==> config.mk <==
export PLATFORM = ihp-sg13g2
export DESIGN_NAME = marie_core
export DESIGN_NICKNAME = d
export VERILOG_FILES = /design/src/rtl/marie_core.sv
export SDC_FILE = /design/constraint.sdc
export NUM_CORES = 1
export LEC_CHECK = 0
export BUFFER_PORTS_ARGS = -buffer_cell sg13g2_buf_4
export CAP_MARGIN = 20
export CORE_UTILIZATION = 61
export CTS_CLUSTER_DIAMETER = 100
export CTS_CLUSTER_SIZE = 8
export DETAILED_ROUTE_END_ITERATION = 8
export PLACE_DENSITY_LB_ADDON = 0.1
export SYNTH_ARGS = -nofsm -noshare
export SYNTH_HDL_FRONTEND = slang
export SYNTH_SLANG_ARGS = --single-unit
==> constraint.sdc <==
create_clock -name clk -period 4.8 [get_ports clk]
set_input_delay 0.24 -clock clk [delete_from_list [all_inputs] [get_ports clk]]
set_output_delay 0.24 -clock clk [all_outputs]
set_load 0.05 [all_outputs]
==> src/rtl/marie_core.sv <==
// rtl/marie_core.sv - multicycle MARIE accumulator CPU with synchronous one-cycle-latency memory port
module marie_core #(
  parameter int                    DATA_WIDTH = 16,
  parameter int                    ADDR_WIDTH = 12,
  parameter logic [ADDR_WIDTH-1:0] RESET_PC   = 'h100
) (
  input  logic                  clk,
  input  logic                  rst_n,
  input  logic                  start,
  output logic                  mem_cs,
  output logic                  mem_we,
  output logic                  mem_oe,
  output logic [ADDR_WIDTH-1:0] mem_addr,
  output logic [DATA_WIDTH-1:0] mem_wdata,
  input  logic [DATA_WIDTH-1:0] mem_rdata,
  output logic                  busy,
  output logic                  halted,
  output logic                  instr_done,
  output logic [ADDR_WIDTH-1:0] pc_dbg,
  output logic [DATA_WIDTH-1:0] ac_dbg
);

  localparam logic [3:0] ST_IDLE     = 4'd0;
  localparam logic [3:0] ST_FETCH    = 4'd1;
  localparam logic [3:0] ST_FETCH_W  = 4'd2;
  localparam logic [3:0] ST_DECODE   = 4'd3;
  localparam logic [3:0] ST_IND_RD   = 4'd4;
  localparam logic [3:0] ST_IND_W    = 4'd5;
  localparam logic [3:0] ST_OP_RD    = 4'd6;
  localparam logic [3:0] ST_OP_W     = 4'd7;
  localparam logic [3:0] ST_EXEC     = 4'd8;
  localparam logic [3:0] ST_STORE_WR = 4'd9;
  localparam logic [3:0] ST_HALTED   = 4'd10;

  localparam logic [3:0] OP_NOP      = 4'h0;
  localparam logic [3:0] OP_LOAD     = 4'h1;
  localparam logic [3:0] OP_STORE    = 4'h2;
  localparam logic [3:0] OP_ADD      = 4'h3;
  localparam logic [3:0] OP_SUB      = 4'h4;
  localparam logic [3:0] OP_AND      = 4'h5;
  localparam logic [3:0] OP_OR       = 4'h6;
  localparam logic [3:0] OP_NOT      = 4'h7;
  localparam logic [3:0] OP_STOREI   = 4'h8;
  localparam logic [3:0] OP_SKIPCOND = 4'h9;
  localparam logic [3:0] OP_JUMP     = 4'hA;
  localparam logic [3:0] OP_CLEAR    = 4'hB;
  localparam logic [3:0] OP_MUL      = 4'hC;
  localparam logic [3:0] OP_LOADI    = 4'hD;
  localparam logic [3:0] OP_JUMPI    = 4'hE;
  localparam logic [3:0] OP_HALT     = 4'hF;

  localparam logic [ADDR_WIDTH-1:0] PC_ONE = ADDR_WIDTH'(1);

  logic [3:0]            state_q, state_d;
  logic [ADDR_WIDTH-1:0] pc_q, pc_d;
  logic [DATA_WIDTH-1:0] ac_q, ac_d;
  logic [DATA_WIDTH-1:0] ir_q, ir_d;
  logic [DATA_WIDTH-1:0] mbr_q, mbr_d;
  logic [ADDR_WIDTH-1:0] ea_q, ea_d;

  logic [3:0]            opcode;
  logic [ADDR_WIDTH-1:0] operand_x;
  logic [1:0]            skip_cond;
  logic                  skip_taken;
  logic [DATA_WIDTH-1:0] alu_result;

  assign opcode    = ir_q[DATA_WIDTH-1 -: 4];
  assign operand_x = ir_q[ADDR_WIDTH-1:0];
  assign skip_cond = operand_x[ADDR_WIDTH-1 -: 2];

  assign busy   = (state_q != ST_IDLE) && (state_q != ST_HALTED);
  assign halted = (state_q == ST_HALTED);
  assign pc_dbg = pc_q;
  assign ac_dbg = ac_q;

  // SKIPCOND treats AC as two's complement; condition 11 never skips
  always_comb begin
    skip_taken = 1'b0;
    case (skip_cond)
      2'b00:   skip_taken = ac_q[DATA_WIDTH-1];
      2'b01:   skip_taken = (ac_q == '0);
      2'b10:   skip_taken = !ac_q[DATA_WIDTH-1] && (ac_q != '0);
      default: skip_taken = 1'b0;
    endcase
  end

  // memory-operand ALU used in EXEC; arithmetic wraps, MUL keeps the low word
  always_comb begin
    alu_result = ac_q;
    case (opcode)
      OP_LOAD, OP_LOADI: alu_result = mbr_q;
      OP_ADD:            alu_result = ac_q + mbr_q;
      OP_SUB:            alu_result = ac_q - mbr_q;
      OP_AND:            alu_result = ac_q & mbr_q;
      OP_OR:             alu_result = ac_q | mbr_q;
      OP_MUL:            alu_result = ac_q * mbr_q;
      default:           alu_result = ac_q;
    endcase
  end

  // memory port is a pure function of state so reset drops mem_we immediately
  always_comb begin
    mem_cs    = 1'b0;
    mem_we    = 1'b0;
    mem_oe    = 1'b0;
    mem_addr  = '0;
    mem_wdata = '0;
    case (state_q)
      ST_FETCH: begin
        mem_cs   = 1'b1;
        mem_oe   = 1'b1;
        mem_addr = pc_q;
      end
      ST_IND_RD, ST_OP_RD: begin
        mem_cs   = 1'b1;
        mem_oe   = 1'b1;
        mem_addr = ea_q;
      end
      ST_STORE_WR: begin
        mem_cs    = 1'b1;
        mem_we    = 1'b1;
        mem_addr  = ea_q;
        mem_wdata = ac_q;
      end
      default: ;
    endcase
  end

  // fetch/decode/execute sequencing and architectural register updates
  always_comb begin
    state_d    = state_q;
    pc_d       = pc_q;
    ac_d       = ac_q;
    ir_d       = ir_q;
    mbr_d      = mbr_q;
    ea_d       = ea_q;
    instr_done = 1'b0;
    case (state_q)
      ST_IDLE: begin
        if (start) state_d = ST_FETCH;
      end
      ST_FETCH: state_d = ST_FETCH_W;
      ST_FETCH_W: begin
        ir_d    = mem_rdata;
        pc_d    = pc_q + PC_ONE;
        state_d = ST_DECODE;
      end
      ST_DECODE: begin
        ea_d = operand_x;
        case (opcode)
          OP_LOAD, OP_ADD, OP_SUB, OP_AND, OP_OR, OP_MUL: state_d = ST_OP_RD;
          OP_STORE:                      state_d = ST_STORE_WR;
          OP_STOREI, OP_LOADI, OP_JUMPI: state_d = ST_IND_RD;
          OP_NOT: begin
            ac_d       = ~ac_q;
            instr_done = 1'b1;
            state_d    = ST_FETCH;
          end
          OP_SKIPCOND: begin
            if (skip_taken) pc_d = pc_q + PC_ONE;
            instr_done = 1'b1;
            state_d    = ST_FETCH;
          end
          OP_JUMP: begin
            pc_d       = operand_x;
            instr_done = 1'b1;
            state_d    = ST_FETCH;
          end
          OP_CLEAR: begin
            ac_d       = '0;
            instr_done = 1'b1;
            state_d    = ST_FETCH;
          end
          OP_HALT: begin
            instr_done = 1'b1;
            state_d    = ST_HALTED;
          end
          default: begin
            instr_done = 1'b1;
            state_d    = ST_FETCH;
          end
        endcase
      end
      ST_IND_RD: state_d = ST_IND_W;
      ST_IND_W: begin
        ea_d = mem_rdata[ADDR_WIDTH-1:0];
        if (opcode == OP_JUMPI) begin
          pc_d       = mem_rdata[ADDR_WIDTH-1:0];
          instr_done = 1'b1;
          state_d    = ST_FETCH;
        end else if (opcode == OP_STOREI) begin
          state_d = ST_STORE_WR;
        end else begin
          state_d = ST_OP_RD;
        end
      end
      ST_OP_RD: state_d = ST_OP_W;
      ST_OP_W: begin
        mbr_d   = mem_rdata;
        state_d = ST_EXEC;
      end
      ST_EXEC: begin
        ac_d       = alu_result;
        instr_done = 1'b1;
        state_d    = ST_FETCH;
      end
      ST_STORE_WR: begin
        instr_done = 1'b1;
        state_d    = ST_FETCH;
      end
      ST_HALTED: state_d = ST_HALTED;
      default:   state_d = ST_IDLE;
    endcase
  end

  // state and register flops; reset abandons whatever is in flight
  always_ff @(posedge clk or negedge rst_n) begin
    if (!rst_n) begin
      state_q <= ST_IDLE;
      pc_q    <= RESET_PC;
      ac_q    <= '0;
      ir_q    <= '0;
      mbr_q   <= '0;
      ea_q    <= '0;
    end else begin
      state_q <= state_d;
      pc_q    <= pc_d;
      ac_q    <= ac_d;
      ir_q    <= ir_d;
      mbr_q   <= mbr_d;
      ea_q    <= ea_d;
    end
  end

endmodule

==> flow_summary.toml <==
[status]
status = "complete, but fails checks"
violations = "fanout limit"

[global_route]
antenna_found_initial = 0
grt_max_degree = 17
grt_pass1_wl_um = 71700
grt_pass1_vias = 11030
grt-ovfl-total = 0
grt_use_total = 0.127

[sta]
post-route-period-util = 0.744
drv_fanout = 1
finalHoldViolCount = 0
fmaxAchievable_ghz = 0.280
tightestPinTransition_ps = 616
clock_skew_ps = 7.12
rsz0062_at_grt = "no"
fin_setup_tns_ps = 0
finalSetupViolCount = 0
maxSlewHeadroom = 0.754
maxSlewViolCount = 0
period_needed_ps = 3570
setup_slack_ps = 1230

[clocking]
cts_setup_buffers = 0
htreeDepth = 4
cts_made_buffers = 17
clockBufferDepth = 2
clkTransAtPathRegs_ps = 30
clock_latency_ps = 290
cts_tree = "built"
cts_resized = 0
cts_root_buf = "buf_8"
postCtsHoldBufs = 0
clock-sinks = 76

[floorplanning]
core_area_sq_um = 32100
tap_cells = 0
dieArea_sq_um = 46900
initial_core_util = 0.626
die_h_um = 217
rows = 47
num_io_pins = 81
die_w_um = 217

[synthesis]
synth_ff_type = "dfrbpq_1"
ys_ff_latch = 76
ys_seq_area_frac = 0.185
ys_warn_count = 1
syn_nets = 1720
synth_cell_types = 34
synth.avg_cell_area_sq_um = 11.8
syn_inst = 1701
syn_area_sq_um = 20100

[route]
route.metal4.wl_um = 3190
routed_wirelength_um = 45500
wl_metal3_um = 19400
ant_nets = 0
drt-wirelength-per-cell_um = 26.0
wl_metal2_um = 22900
firstDrtPassIters = 5
vias_per_cell = 6.59
drt-initial-drc-count = 804
drc = 0
dr_total_vias = 11533

[worst_hold_path]
hold_path_class = "in2reg"

[job]
drv_cap = 0

[cells_and_area]
nets = 1767
fill_cells = 1739
fin_cells = 1750
n_antenna_cell = 0
drive_gt1_frac = 0.0646
area_delta_synth_final_pct = 5.63
final_cell_area_sq_um = 21300

[worst_setup_path]
required_ps = 4970
crit_path_end_kind = "register"
worst-path-max-fanout = 8
critical_path_class = "reg2reg"
startpoint_type = "register"
cp.arrival_ps = 3740

[place]
place_congestion = 0.547
dp_slack_ps = 1290
placed_cell_area_sq_um = 20500
place.port_buffers = 80
detailed_place_hpwl_um = 36800
placed_cells = 1729
-- through the flow --
stage               utilization  hold slack (ps)
floorplan                     -              261
global placement          0.637              278
detailed placement        0.637              281
CTS                       0.661              102
global route              0.661             99.7
finish                    0.661              123
-- Yosys cell counts (4+ instances only) --
cell,instances,share of area
a21o_1,40,0.025
a21oi_1,96,0.043
a21oi_2,4,0.0029
a221oi_1,27,0.019
a22oi_1,68,0.037
and2_1,65,0.029
and3_1,10,0.0063
buf_1,134,0.048
buf_2,22,0.0099
buf_4,13,0.0094
buf_8,13,0.015
dfrbpq_1,76,0.19
inv_1,56,0.015
mux2_1,48,0.043
nand2_1,251,0.091
nand2_2,6,0.0032
nand2b_1,55,0.025
nand3_1,27,0.012
nand3b_1,4,0.0025
nand4_1,11,0.0060
nor2_1,108,0.039
nor2b_1,27,0.012
nor3_1,40,0.018
nor4_1,11,0.0060
o21ai_1,179,0.081
or2_1,38,0.017
or3_1,7,0.0044
xnor2_1,185,0.13
xor2_1,70,0.050
-- cell families (layout without fill, tap and decap cells) --
logic type | Yosys count | in the layout | synth area share
AOI/OAI and AO/OA | 414 | 414 | 0.208
xor gates and xnor gates | 255 | 255 | 0.184
buffers and inverters | 240 | 289 | 0.103
DFF | 76 | 76 | 0.185
muxes | 48 | 48 | 0.0433
and+or+nand+nor | 668 | 668 | 0.277
-- worst max-delay path: stages, from the launching register on --
cell	delay, ps
dfrbpq_1	280
buf_1	210
nand2_1	150
o21ai_1	280
inv_1	130
a21o_1	160
a221oi_1	170
xnor2_1	160
xor2_1	150
xnor2_1	160
xnor2_1	160
nor3_1	190
a21oi_2	110
a221oi_1	290
a22oi_1	190
nor3_2	250
mux2_1	220
o21ai_1	100
nand3_1	80
-- final timing paths --
kind | from | slack (ps) | end | cells past startpoint
worst max-delay path | ac_dbg[2] | 1230 | ac_dbg[14] | 18
min in group asynchronous | rst_n | 160 | mbr_q[12] | 1
worst min register to register | ea_q[4] | 290 | ea_q[4] | 2
max in group asynchronous | rst_n | 3660 | ea_q[6] | 5
worst min-delay path | mem_rdata[4] | 120 | mbr_q[4] | 3
worst max register to register | ac_dbg[2] | 1230 | ac_dbg[14] | 18
-- layout make-up --
cell class                      instances  area, sq um  share of cell area
Sequential cell                        76         3720               0.175
Timing Repair Buffer                  212         2120              0.0997
Inverter                               56          305              0.0143
Multi-Input combinational cell       1385        14300               0.675
Clock buffer                           17          749              0.0352
Clock inverter                          4         21.8             0.00102
-- routing by layer --
metal / vias to the layer above / track usage / share of wire
Metal1: 5783 / - / -
Metal2: 5256 / 0.323 / 0.50
Metal3: 484 / 0.191 / 0.43
Metal4: 10 / 0.00689 / 0.070
Metal5: - / 0 / 0.00097
-- registers in the layout, indices dropped and copies added (netlist names) --
signal	cells
ac_dbg	16
ea_q	12
ir_q	16
mbr_q	16
pc_dbg	12
state_q	4
-- cell usage in the layout, fill, tap and decap left out --
| cell type | instances |
|---|---|
| dfrbpq_1 | 76 |
| and2_1 | 65 |
| nor2_1 | 108 |
| nand2b_1 | 55 |
| nand4_1 | 11 |
| a22oi_1 | 68 |
| xnor2_1 | 185 |
| nand3b_1 | 4 |
| or2_1 | 38 |
| o21ai_1 | 179 |
| mux2_1 | 48 |
| a21oi_1 | 96 |
| or4_1 | 2 |
| inv_1 | 60 |
| a21o_1 | 40 |
| nor4_1 | 11 |
| xor2_1 | 70 |
| nand3_1 | 27 |
| or3_1 | 7 |
| nor3_2 | 3 |
| and3_1 | 10 |
| nand2_1 | 251 |
| nor2_2 | 2 |
| buf_4 | 80 |
| a221oi_1 | 27 |
| and3_2 | 1 |
| nor2b_1 | 27 |
| nor3_1 | 40 |
| nand2_2 | 6 |
| buf_1 | 132 |
| buf_16 | 16 |
| buf_8 | 1 |
| a21oi_2 | 4 |
Power is not shown: default switching activity piles up to over one toggle a cycle in this logic, so the estimate is an artifact.
